[src/rtl/cpu_pkg.sv]
// cpu_pkg: shared register-file widths and the writeback request type.
package cpu_pkg;
    localparam int XLEN = 32;
    localparam int NREG = 32;
    localparam int REG_ADDR_W = $clog2(NREG);

    typedef logic [REG_ADDR_W-1:0] reg_addr_t;

    typedef struct packed {
        reg_addr_t       rd;
        logic [XLEN-1:0] data;
    } wb_req_t;
endpackage

[src/rtl/wb_arbiter_if.sv]
// wb_arbiter_if: writeback sources, scoreboard and register-file write port.
interface wb_arbiter_if;
    import cpu_pkg::*;
    logic            pipe_valid;
    reg_addr_t       pipe_rd;
    logic [XLEN-1:0] pipe_data;
    logic            ll_valid;
    logic            ll_ready;
    reg_addr_t       ll_rd;
    logic [XLEN-1:0] ll_data;
    logic            issue_valid;
    reg_addr_t       issue_rd;
    logic            stall_pipe;
    logic [NREG-1:0] busy;
    logic            rf_we;
    reg_addr_t       rf_rd_addr;
    logic [XLEN-1:0] rf_wdata;
    logic            proto_err;

    modport master (
        output pipe_valid, pipe_rd, pipe_data, ll_valid, ll_rd, ll_data, issue_valid, issue_rd,
        input  ll_ready, stall_pipe, busy, rf_we, rf_rd_addr, rf_wdata, proto_err
    );
    modport slave (
        input  pipe_valid, pipe_rd, pipe_data, ll_valid, ll_rd, ll_data, issue_valid, issue_rd,
        output ll_ready, stall_pipe, busy, rf_we, rf_rd_addr, rf_wdata, proto_err
    );
endinterface

[src/rtl/wb_fifo.sv]
// wb_fifo: synchronous FIFO of writeback requests; head is visible combinationally.
module wb_fifo import cpu_pkg::*; #(
    parameter int DEPTH = 2,
    localparam int AW = $clog2(DEPTH)
) (
    input  logic          clk,
    input  logic          rst_n,
    input  logic          push,
    input  logic          pop,
    input  wb_req_t       din,
    output wb_req_t       dout,
    output logic [AW:0]   count,
    output logic          full,
    output logic          empty
);
    wb_req_t        mem [DEPTH];
    logic [AW-1:0]  wptr, rptr;

    assign dout  = mem[rptr];
    assign full  = count == (AW+1)'(DEPTH);
    assign empty = count == '0;

    always_ff @(posedge clk or negedge rst_n) begin
        if (!rst_n) begin
            wptr  <= '0;
            rptr  <= '0;
            count <= '0;
        end else begin
            if (push) wptr <= wptr + 1'b1;
            if (pop) rptr <= rptr + 1'b1;
            count <= count + (AW+1)'(push) - (AW+1)'(pop);
        end
    end

    always_ff @(posedge clk) begin
        if (push) mem[wptr] <= din;
    end
endmodule

[src/rtl/wb_arbiter.sv]
// wb_arbiter: merges pipeline and long-latency writebacks onto the register-file
// write port, with starvation backpressure and a pending-destination scoreboard.
module wb_arbiter import cpu_pkg::*; #(
    parameter int LL_DEPTH     = 2,
    parameter int STARVE_LIMIT = 4
) (
    input logic         clk,
    input logic         rst_n,
    wb_arbiter_if.slave bus
);
    localparam int CW = $clog2(LL_DEPTH) + 1;
    localparam int SW = $clog2(STARVE_LIMIT + 1);

    wb_req_t         ll_req, head;
    logic [CW-1:0]   count;
    logic            full, empty, pipe_win, pop, push, wr;
    logic [SW-1:0]   starve, starve_nxt;
    logic [NREG-1:0] busy_nxt;

    assign ll_req      = '{rd: bus.ll_rd, data: bus.ll_data};
    assign pipe_win    = bus.pipe_valid && bus.pipe_rd != '0;
    assign pop         = !pipe_win && !empty;
    assign wr          = pipe_win || pop;
    assign bus.ll_ready = count < CW'(LL_DEPTH);
    // x0 results complete the handshake but are dropped rather than queued
    assign push        = bus.ll_valid && !full && bus.ll_rd != '0;
    assign starve_nxt  = (empty || pop) ? '0 :
                         (starve == SW'(STARVE_LIMIT)) ? starve : starve + 1'b1;

    always_comb begin
        busy_nxt = bus.busy;
        if (pop) busy_nxt[head.rd] = 1'b0;
        if (bus.issue_valid && bus.issue_rd != '0) busy_nxt[bus.issue_rd] = 1'b1;
        busy_nxt[0] = 1'b0;
    end

    wb_fifo #(.DEPTH(LL_DEPTH)) u_fifo (
        .clk   (clk),
        .rst_n (rst_n),
        .push  (push),
        .pop   (pop),
        .din   (ll_req),
        .dout  (head),
        .count (count),
        .full  (full),
        .empty (empty)
    );

    always_ff @(posedge clk or negedge rst_n) begin
        if (!rst_n) begin
            bus.rf_we      <= 1'b0;
            bus.rf_rd_addr <= '0;
            bus.rf_wdata   <= '0;
            bus.busy       <= '0;
            bus.stall_pipe <= 1'b0;
            bus.proto_err  <= 1'b0;
            starve         <= '0;
        end else begin
            bus.rf_we <= wr;
            if (wr) begin
                bus.rf_rd_addr <= pipe_win ? bus.pipe_rd : head.rd;
                bus.rf_wdata   <= pipe_win ? bus.pipe_data : head.data;
            end
            bus.busy       <= busy_nxt;
            starve         <= starve_nxt;
            bus.stall_pipe <= starve_nxt == SW'(STARVE_LIMIT);
            bus.proto_err  <= bus.proto_err || (bus.pipe_valid && bus.stall_pipe);
        end
    end
endmodule

[src/flat_wrapper.sv]
// flat-port wrapper written by rule: the top's interface ports become plain ports
module wb_arbiter_flat import cpu_pkg::*;
#(
    parameter int LL_DEPTH     = 2,
    parameter int STARVE_LIMIT = 4
)
  (clk, rst_n, bus_pipe_valid, bus_pipe_rd, bus_pipe_data, bus_ll_valid, bus_ll_rd, bus_ll_data, bus_issue_valid, bus_issue_rd, bus_ll_ready, bus_stall_pipe, bus_busy, bus_rf_we, bus_rf_rd_addr, bus_rf_wdata, bus_proto_err);
  wb_arbiter_if bus_i ();
  input logic clk;
  input logic rst_n;
  input wire logic [$bits(bus_i.pipe_valid)-1:0] bus_pipe_valid;
  input wire logic [$bits(bus_i.pipe_rd)-1:0] bus_pipe_rd;
  input wire logic [$bits(bus_i.pipe_data)-1:0] bus_pipe_data;
  input wire logic [$bits(bus_i.ll_valid)-1:0] bus_ll_valid;
  input wire logic [$bits(bus_i.ll_rd)-1:0] bus_ll_rd;
  input wire logic [$bits(bus_i.ll_data)-1:0] bus_ll_data;
  input wire logic [$bits(bus_i.issue_valid)-1:0] bus_issue_valid;
  input wire logic [$bits(bus_i.issue_rd)-1:0] bus_issue_rd;
  output wire logic [$bits(bus_i.ll_ready)-1:0] bus_ll_ready;
  output wire logic [$bits(bus_i.stall_pipe)-1:0] bus_stall_pipe;
  output wire logic [$bits(bus_i.busy)-1:0] bus_busy;
  output wire logic [$bits(bus_i.rf_we)-1:0] bus_rf_we;
  output wire logic [$bits(bus_i.rf_rd_addr)-1:0] bus_rf_rd_addr;
  output wire logic [$bits(bus_i.rf_wdata)-1:0] bus_rf_wdata;
  output wire logic [$bits(bus_i.proto_err)-1:0] bus_proto_err;
  assign bus_i.pipe_valid = bus_pipe_valid;
  assign bus_i.pipe_rd = bus_pipe_rd;
  assign bus_i.pipe_data = bus_pipe_data;
  assign bus_i.ll_valid = bus_ll_valid;
  assign bus_i.ll_rd = bus_ll_rd;
  assign bus_i.ll_data = bus_ll_data;
  assign bus_i.issue_valid = bus_issue_valid;
  assign bus_i.issue_rd = bus_issue_rd;
  assign bus_ll_ready = bus_i.ll_ready;
  assign bus_stall_pipe = bus_i.stall_pipe;
  assign bus_busy = bus_i.busy;
  assign bus_rf_we = bus_i.rf_we;
  assign bus_rf_rd_addr = bus_i.rf_rd_addr;
  assign bus_rf_wdata = bus_i.rf_wdata;
  assign bus_proto_err = bus_i.proto_err;
  wb_arbiter #(.LL_DEPTH(LL_DEPTH), .STARVE_LIMIT(STARVE_LIMIT)) u_core (.clk(clk), .rst_n(rst_n), .bus(bus_i));
endmodule
[config.mk]
export PLATFORM = ihp-sg13g2
export DESIGN_NAME = wb_arbiter_flat
export DESIGN_NICKNAME = d
export VERILOG_FILES = /design/src/rtl/cpu_pkg.sv /design/src/rtl/wb_arbiter_if.sv /design/src/rtl/wb_fifo.sv /design/src/rtl/wb_arbiter.sv /design/src/flat_wrapper.sv
export SDC_FILE = /design/constraint.sdc
export NUM_CORES = 1
export LEC_CHECK = 0
export ABC_AREA = 1
export BUFFER_PORTS_ARGS = -buffer_cell sg13g2_buf_4
export CORE_ASPECT_RATIO = 0.5
export CORE_MARGIN = 20
export CORE_UTILIZATION = 35
export DETAILED_ROUTE_END_ITERATION = 6
export PLACE_DENSITY = 0.53
export RECOVER_POWER = 100
export SLEW_MARGIN = 5
export SYNTH_ARGS = -nofsm -noshare
export SYNTH_HDL_FRONTEND = slang
export SYNTH_SLANG_ARGS = --single-unit
[constraint.sdc]
create_clock -name clk -period 2.28 [get_ports clk]
set_clock_uncertainty 0.15 [all_clocks]
set_input_delay 0.342 -clock clk [delete_from_list [all_inputs] [get_ports clk]]
set_output_delay 0.342 -clock clk [all_outputs]
set_load 0.01 [all_outputs]
==> results of run 1 <==
-- through the flow --
step / hold WS, ns / instance area, um2 / instances
after floorplan: 0.111 / 12800 / 729
after global placement: 0.128 / 15100 / 906
after detailed placement: 0.134 / 15100 / 906
after CTS: 0.000437 / 17100 / 989
after global routing: 0.000787 / 16900 / 992
final: 0.0284 / 16900 / 992
-- cells by family after synthesis --
logic type                share of synthesized area, %
buffers and inverters                             5.61
other                                            0.119
and+or+nand+nor                                   11.6
AOI/OAI and AO/OA                                 13.2
muxes                                             8.01
xor gates and xnor gates                         0.593
DFF                                               60.9
-- cell usage after synthesis, drive strengths merged, types with 4 or more instances --
library cell / count / area (um2)
a21oi: 24 / 218
a22oi: 32 / 347
buf: 36 / 359
dfrbpq: 152 / 7450
inv: 58 / 327
mux2: 54 / 980
nand2: 102 / 755
nand3: 21 / 191
nor2: 25 / 200
nor2b: 22 / 203
nor3: 5 / 45.4
o21ai: 115 / 1040
xnor2: 4 / 58.1
-- layer usage --
layer   share of wire (%)  GRT usage [%]  vias up
Metal1                  -              -     2929
Metal2                 57           17.4     2463
Metal3                 42           10.5       45
Metal4                1.1         0.0934        0
Metal5                  0              0        -
-- flip-flops by register name, indices dropped and copies added (netlist names), 2 cells and up --
signal                 count
u_core.u_fifo.mem         74
u_core.bus.rf_wdata       32
u_core.bus.busy           31
u_core.bus.rf_rd_addr      5
u_core.starve              3
u_core.u_fifo.count        2
-- worst max-delay path: cells and delay by family --
| family | cells | cell delay (ns) |
|---|---|---|
| buffers and inverters | 4 | 0.95 |
| AND/OR/NAND/NOR | 4 | 0.51 |
| multiplexers | 1 | 0.19 |
-- layout make-up --
type	instances	area, um2	share of cell area, %
clock inverters	8	43.5	0.258
tie cells	75	544	3.22
repair buffers	242	2950	17.5
flip-flops and latches	152	7450	44.1
inverters	58	325	1.92
multi-input cells	408	4080	24.1
clock buffers	49	1500	8.91
-- worst paths after layout --
check                                                 start                             endpoint  slack, ns
max reg2reg                u_core.u_fifo.count[0]$_DFF_PN0_   u_core.u_fifo.mem[1][11]$_DFFE_PP_       0.56
min                                         bus_ll_data[28]   u_core.u_fifo.mem[1][28]$_DFFE_PP_       0.03
min in group asynchronous                             rst_n         u_core.bus.busy[9]$_DFF_PN0_       0.17
min reg2reg                    u_core.bus.busy[4]$_DFF_PN0_         u_core.bus.busy[4]$_DFF_PN0_       0.13
max                                            bus_ll_rd[2]   u_core.u_fifo.mem[1][11]$_DFFE_PP_       0.37
max in group asynchronous                             rst_n  u_core.bus.rf_wdata[26]$_DFFE_PN0P_       1.24
-- power groups by stage --
stage	Clock (uW)	Combinational [uW]	Sequential, uW
2_1_floorplan	0	1580	5760
3_3_place_gp	0	2860	5790
3_5_place_dp	0	2880	5800
4_1_cts	3040	2930	5780
5_1_grt	3170	3010	5820
6_report	3010	2680	5720
-- layout by cell type (no fill, tap or decap), types with 2 or more instances in the layout --
cell type,netlist,routed
nand2_1,98,99
nor2b_1,21,21
buf_4,6,83
nand3_1,21,21
inv_1,54,63
a21oi_1,24,24
buf_8,2,33
dlygate4sd2_1,0,44
nand2_2,4,3
o21ai_1,115,115
nor3_1,5,5
a22oi_1,32,32
nor2_2,5,3
xnor2_1,4,4
tiehi,1,74
buf_16,0,16
dfrbpq_1,152,152
nor2_1,20,22
dlygate4sd3_1,0,29
inv_2,3,2
buf_2,12,4
mux2_1,54,54
buf_1,16,82
==> results.json, run 1 <==
{
  "preCtsSetupSlack_ns": 0.545,
  "total_die_area_um2": 52400,
  "synthesis.yosys.warnings": 1,
  "antenna_found_initial": 0,
  "hp-class": "input pin to flip-flop",
  "power.sequential.fraction_pct": 50.1,
  "post_cts_resize_count": 0,
  "worst_slew_pin_slew_ns": 0.399,
  "postSynthAreaPerCell_um2": 18.7,
  "post_route_cells_drive_above_1_share_pct": 14.7,
  "finalCoreUtilization_pct": 49.8,
  "final_max_slew_viol_count": 0,
  "initialDrtViolationCount": 162,
  "metal3RoutedLength_mm": 11.3,
  "syn_area_um2": 12200,
  "port-buffer-count": 155,
  "worst_skew_pair.late_latency_ns": 0.37,
  "period_minus_slack_ns": 1.91,
  "initial_utilization_pct": 36.1,
  "violated_checks": "fanout limit",
  "largest_net_degree_at_the_start_of_global_routing": 17,
  "cp_slowest_stage_delay_ns": 0.36,
  "place.detailed.hpwl_mm": 20.9,
  "fin_crit_sh_pct": 83.6,
  "count_of_cells_along_the_worst_register_to_register_path": 7,
  "status": "finished with violations",
  "route.antenna.remaining_nets": 0,
  "tritoncts": "done",
  "critical_path.cell_chain": "dlygate4sd3_1 -> buf_4 -> nor2_1 -> nand3_1 -> nand2_1 -> nor2b_2 -> buf_1 -> buf_2 -> mux2_1",
  "route.final.wire_length_mm": 26.7,
  "drv_fanout": 1,
  "gpl.final_weighted_congestion": 0.504,
  "cts_post_setup_buffers_inserted": 0,
  "layout.nets": 1070,
  "crit_path_start_kind": "input pin",
  "net-switching-power_uw": 2730,
  "post_synth_num_cell_types": 27,
  "grt_overflow": 0,
  "timing_hold_violations_final": 0,
  "clkPwrFrac_pct": 26.4,
  "swShare_pct": 23.9,
  "dieHeight_um": 172,
  "htree_levels": 5,
  "pwr-share-comb_pct": 23.5,
  "total_power_uw": 11400,
  "metal2_wl_mm": 15.1,
  "viasPerCell": 5.48,
  "max_cap_viol_count": 0,
  "timing.slew.headroom_pct": 84.1,
  "routed_wire_length_per_instance_um": 26.9,
  "cp-end-kind": "flip-flop",
  "metal4WireLength_um": 284,
  "critical-path-slowest-cell": "dlygate4sd3_1",
  "setup_viol_count_final": 0,
  "worst_ep_arrival_time_ns": 2.01,
  "maxClockFrequency_mhz": 525,
  "cp_max_fo": 8,
  "ctsLongestPathBuffers": 3,
  "rsz_0062_raised_after_global_routing": "false",
  "internal_power_uw": 8680,
  "first_global_vias": 5832,
  "tritoncts_num_sinks": 152,
  "first_pass_grt_wire_length_mm": 41.3,
  "post_synth_inst_count": 656,
  "critical_path_required_ns": 2.38,
  "drt-pass1-iter-count": 4,
  "antennaDiodeCount": 0,
  "final.setup.tns_ns": 0,
  "synth_top_flop_cell": "dfrbpq_1",
  "die_width_um": 304,
  "worst_hold_path.num_cells": 2,
  "pwr_density_cell_nw_per_um2": 676,
  "power_leakage_uw": 1.18,
  "drcViolationCount": 0,
  "gr-usage-all-layers_pct": 6.78,
  "areaGrowthSynthToFinish_pct": 38.0,
  "cts_hold_repair.buffers": 26,
  "synth.yosys.seq_area_share_pct": 60.9,
  "fin_ws_ns": 0.374,
  "cts-buffers-inserted": 49,
  "floorplan.core_area_um2": 33900,
  "n_tap_cell": 0,
  "ir_drop_uv": 6610,
  "total_of_fill_cells_in_the_finished_design": 1963,
  "timing.setup.critical_path_class": "input pin to flip-flop",
  "via_count": 5437,
  "clock_transition_at_the_registers_of_the_reported_paths_ns": 0.02,
  "pin_count": 157,
  "yosys_register_bits": 152,
  "rows": 34,
  "ctsRootBufferMaster": "buf_8"
}
No activity file was read; power rests on OpenSTA's default activity.
==> run 2: changes to the inputs <==
--- a/config.mk
+++ b/config.mk
@@ -11,7 +11,7 @@
 export CORE_MARGIN = 20
 export CORE_UTILIZATION = 35
 export DETAILED_ROUTE_END_ITERATION = 6
-export PLACE_DENSITY = 0.53
+export PLACE_DENSITY = 0.55
 export RECOVER_POWER = 100
 export SLEW_MARGIN = 5
 export SYNTH_ARGS = -nofsm -noshare
==> constraint.sdc (replaced) <==
create_clock -name clk -period 1.5 [get_ports clk]
set_clock_uncertainty 0.15 [all_clocks]
set_input_delay 0.225 -clock clk [delete_from_list [all_inputs] [get_ports clk]]
set_output_delay 0.225 -clock clk [all_outputs]
set_load 0.01 [all_outputs]
==> run 2 against run 1 <==
  * Largest cell class unchanged
  * Largest power group unchanged
  * Sequential share of layout area fell by 2.8 points
  * The run still ends with fanout limit unresolved
  * Via count increased by 6.4%
  * Register-to-register slack worse by 0.45 ns
  * Global-route usage rose by 0.20 points
  * Critical path type unchanged
  * Critical path depth up 1
==> results.json, run 2 (synthesized netlist as in run 1, its figures left out) <==
{
  "status": "finished with violations",
  "violated_checks": "fanout limit",
  "metal3RoutedLength_mm": 10.9,
  "antenna_found_initial": 0,
  "crit_family": "simple AND/OR/NAND/NOR gates",
  "place.detailed.hpwl_mm": 20.8,
  "initial_utilization_pct": 36.1,
  "drt-pass1-iter-count": 6,
  "final_max_slew_viol_count": 0,
  "total_die_area_um2": 52400,
  "initialDrtViolationCount": 204,
  "drcViolationCount": 0,
  "metal4WireLength_um": 462,
  "finalCoreUtilization_pct": 53.2,
  "worst_skew_pair.late_latency_ns": 0.36,
  "worst_hold_path.num_cells": 6,
  "route.final.wire_length_mm": 27.7,
  "first_global_vias": 6176,
  "final_common_cell": "dfrbpq_1",
  "total_power_uw": 17700,
  "finalInstanceArea_um2": 18100,
  "route.antenna.remaining_nets": 0,
  "cp_slowest_stage_delay_ns": 0.37,
  "via_count": 5785,
  "grt_overflow": 0,
  "hp-class": "input pin to flip-flop",
  "cp-end-kind": "flip-flop",
  "gr-usage-all-layers_pct": 6.98,
  "critical_path_buf_inv_count": 3,
  "routed_wire_length_per_instance_um": 26.0,
  "gpl.final_weighted_congestion": 0.495,
  "areaGrowthSynthToFinish_pct": 47.6,
  "max_cap_viol_count": 0,
  "critical_path.cell_chain": "dlygate4sd3_1 -> buf_4 -> nor2_2 -> nand3_1 -> nand2_2 -> inv_4 -> nor2_2 -> nand2_2 -> o21ai_1 -> nand2_1",
  "pin_count": 157,
  "dieHeight_um": 172,
  "area_used_by_multi_input_combinational_logic_um2": 4100,
  "n_tap_cell": 0,
  "maxClockFrequency_mhz": 710,
  "viasPerCell": 5.44,
  "worst_slew_pin_slew_ns": 0.371,
  "critical-path-slowest-cell": "dlygate4sd3_1",
  "post_route_cells_drive_above_1_share_pct": 16.7,
  "cts-buffers-inserted": 49,
  "ctsLongestPathBuffers": 3,
  "htree_levels": 5,
  "largest_net_degree_at_the_start_of_global_routing": 17,
  "ff2ff_setup_slack_ns": 0.11,
  "preCtsSetupSlack_ns": 0.00295,
  "metal2_wl_mm": 16.3,
  "setup_viol_count_final": 0,
  "drv_fanout": 1,
  "critical_path_required_ns": 1.59,
  "tritoncts_num_sinks": 152,
  "ir_drop_uv": 18500,
  "floorplan.core_area_um2": 33900,
  "ctsRootBufferMaster": "buf_8",
  "clock_transition_at_the_registers_of_the_reported_paths_ns": 0.03,
  "fin_crit_sh_pct": 93.9,
  "die_width_um": 304,
  "period_minus_slack_ns": 1.41,
  "r2r_end": "u_core.bus.busy[12]$_DFF_PN0_",
  "first_pass_grt_wire_length_mm": 42.8,
  "rows": 34,
  "antennaDiodeCount": 0,
  "count_of_cells_along_the_worst_register_to_register_path": 6,
  "timing_hold_violations_final": 0,
  "worst_ep_arrival_time_ns": 1.50,
  "placedInstanceArea_um2": 15300,
  "power_leakage_uw": 1.14,
  "total_of_fill_cells_in_the_finished_design": 1847,
  "crit_path_start_kind": "input pin",
  "port-buffer-count": 155,
  "r2r-start": "u_core.u_fifo.rptr$_DFFE_PN0P_",
  "ff_latch_area_um2": 7450,
  "tritoncts": "done",
  "layout.nets": 1141,
  "holdPathEnd": "u_core.u_fifo.wptr$_DFFE_PN0P_",
  "timing.slew.headroom_pct": 85.2,
  "rsz_0062_raised_after_global_routing": "true",
  "hold_start": "bus_ll_valid",
  "cp_max_fo": 8,
  "top_register_by_number_of_flip_flops": "u_core.u_fifo.mem",
  "largest_reg_flops": 74,
  "largest_registers": "u_core.u_fifo.mem (74), u_core.bus.rf_wdata (32), u_core.bus.busy (31)",
  "fin_ws_ns": 0.0912,
  "timing.setup.critical_path_class": "input pin to flip-flop",
  "final.setup.tns_ns": 0,
  "pwr_density_cell_nw_per_um2": 981,
  "layout.cells.most_common_list": "152 x dfrbpq_1, 115 x o21ai_1, 96 x nand2_1"
}
run 2: cell types whose count changed in the layout (fill, tap and decap cells not counted), sizes merged:
cell / delta
dlygate4sd3: +53
buf: +21
dlygate4sd2: -3
run 2: timing repair:
| item | 4_1_cts | 5_1_grt |
|---|---|---|
| hold endpoints to repair | 136 | 0 |
| resized for setup | 0 | 11 |
| endpoints found under the setup margin | 0 | 36 |
| hold buffers | 82 | 0 |
| setup buffers | 0 | 5 |
run 2: routing by layer:
layer / GRT usage, % / part of all wire (%) / vias to the layer above
Metal5: 0 / 0 / -
Metal4: 0.119 / 1.7 / 0
Metal1: - / - / 3084
Metal3: 10.1 / 40 / 87
Metal2: 18.8 / 59 / 2614
run 2: how the worst max path moves through the flow:
stage	slack, ns	to	cells past startpoint	from
floorplan	0.30	u_core.u_fifo.mem[1][27]$_DFFE_PP_	7	bus_ll_valid
global placement	0.03	u_core.u_fifo.count[1]$_DFF_PN0_	10	bus_pipe_rd[2]
detailed placement	0.003	u_core.bus.rf_wdata[21]$_DFFE_PN0P_	9	bus_pipe_rd[2]
CTS	0.009	u_core.u_fifo.count[1]$_DFF_PN0_	11	bus_pipe_rd[1]
global route	-0.005	u_core.bus.busy[14]$_DFF_PN0_	10	bus_pipe_rd[1]
finish	0.09	u_core.bus.busy[26]$_DFF_PN0_	10	bus_pipe_rd[1]
run 2: cell type report:
cell class	count	area share, %
clock buffers	49	8.33
clock inverters	8	0.241
inverters	58	1.83
multi-input cells	408	22.7
flip-flops and latches	152	41.2
tie cells	75	3.01
repair buffers	313	22.7
run 2: metrics by stage:
step                hold slack [ns]  instances
floorplan                     0.111        729
global placement              0.126        919
detailed placement            0.133        919
CTS                           0.102       1058
global route                  0.141       1063
finish                        0.116       1063
run 2: power by group:
part | switching, uW | internal, uW
Clock | 1420 | 3170
Sequential | 595 | 8100
Combinational | 2230 | 2190
Total | 4240 | 13500
run 2: worst reg2reg max path, stage by stage (launching register included):
cell and delay (ns):
dfrbpq_1 0.25, buf_2 0.15, nand2_1 0.07, o21ai_1 0.15, nand3_1 0.28, o21ai_1 0.16
nand2_1 0.07
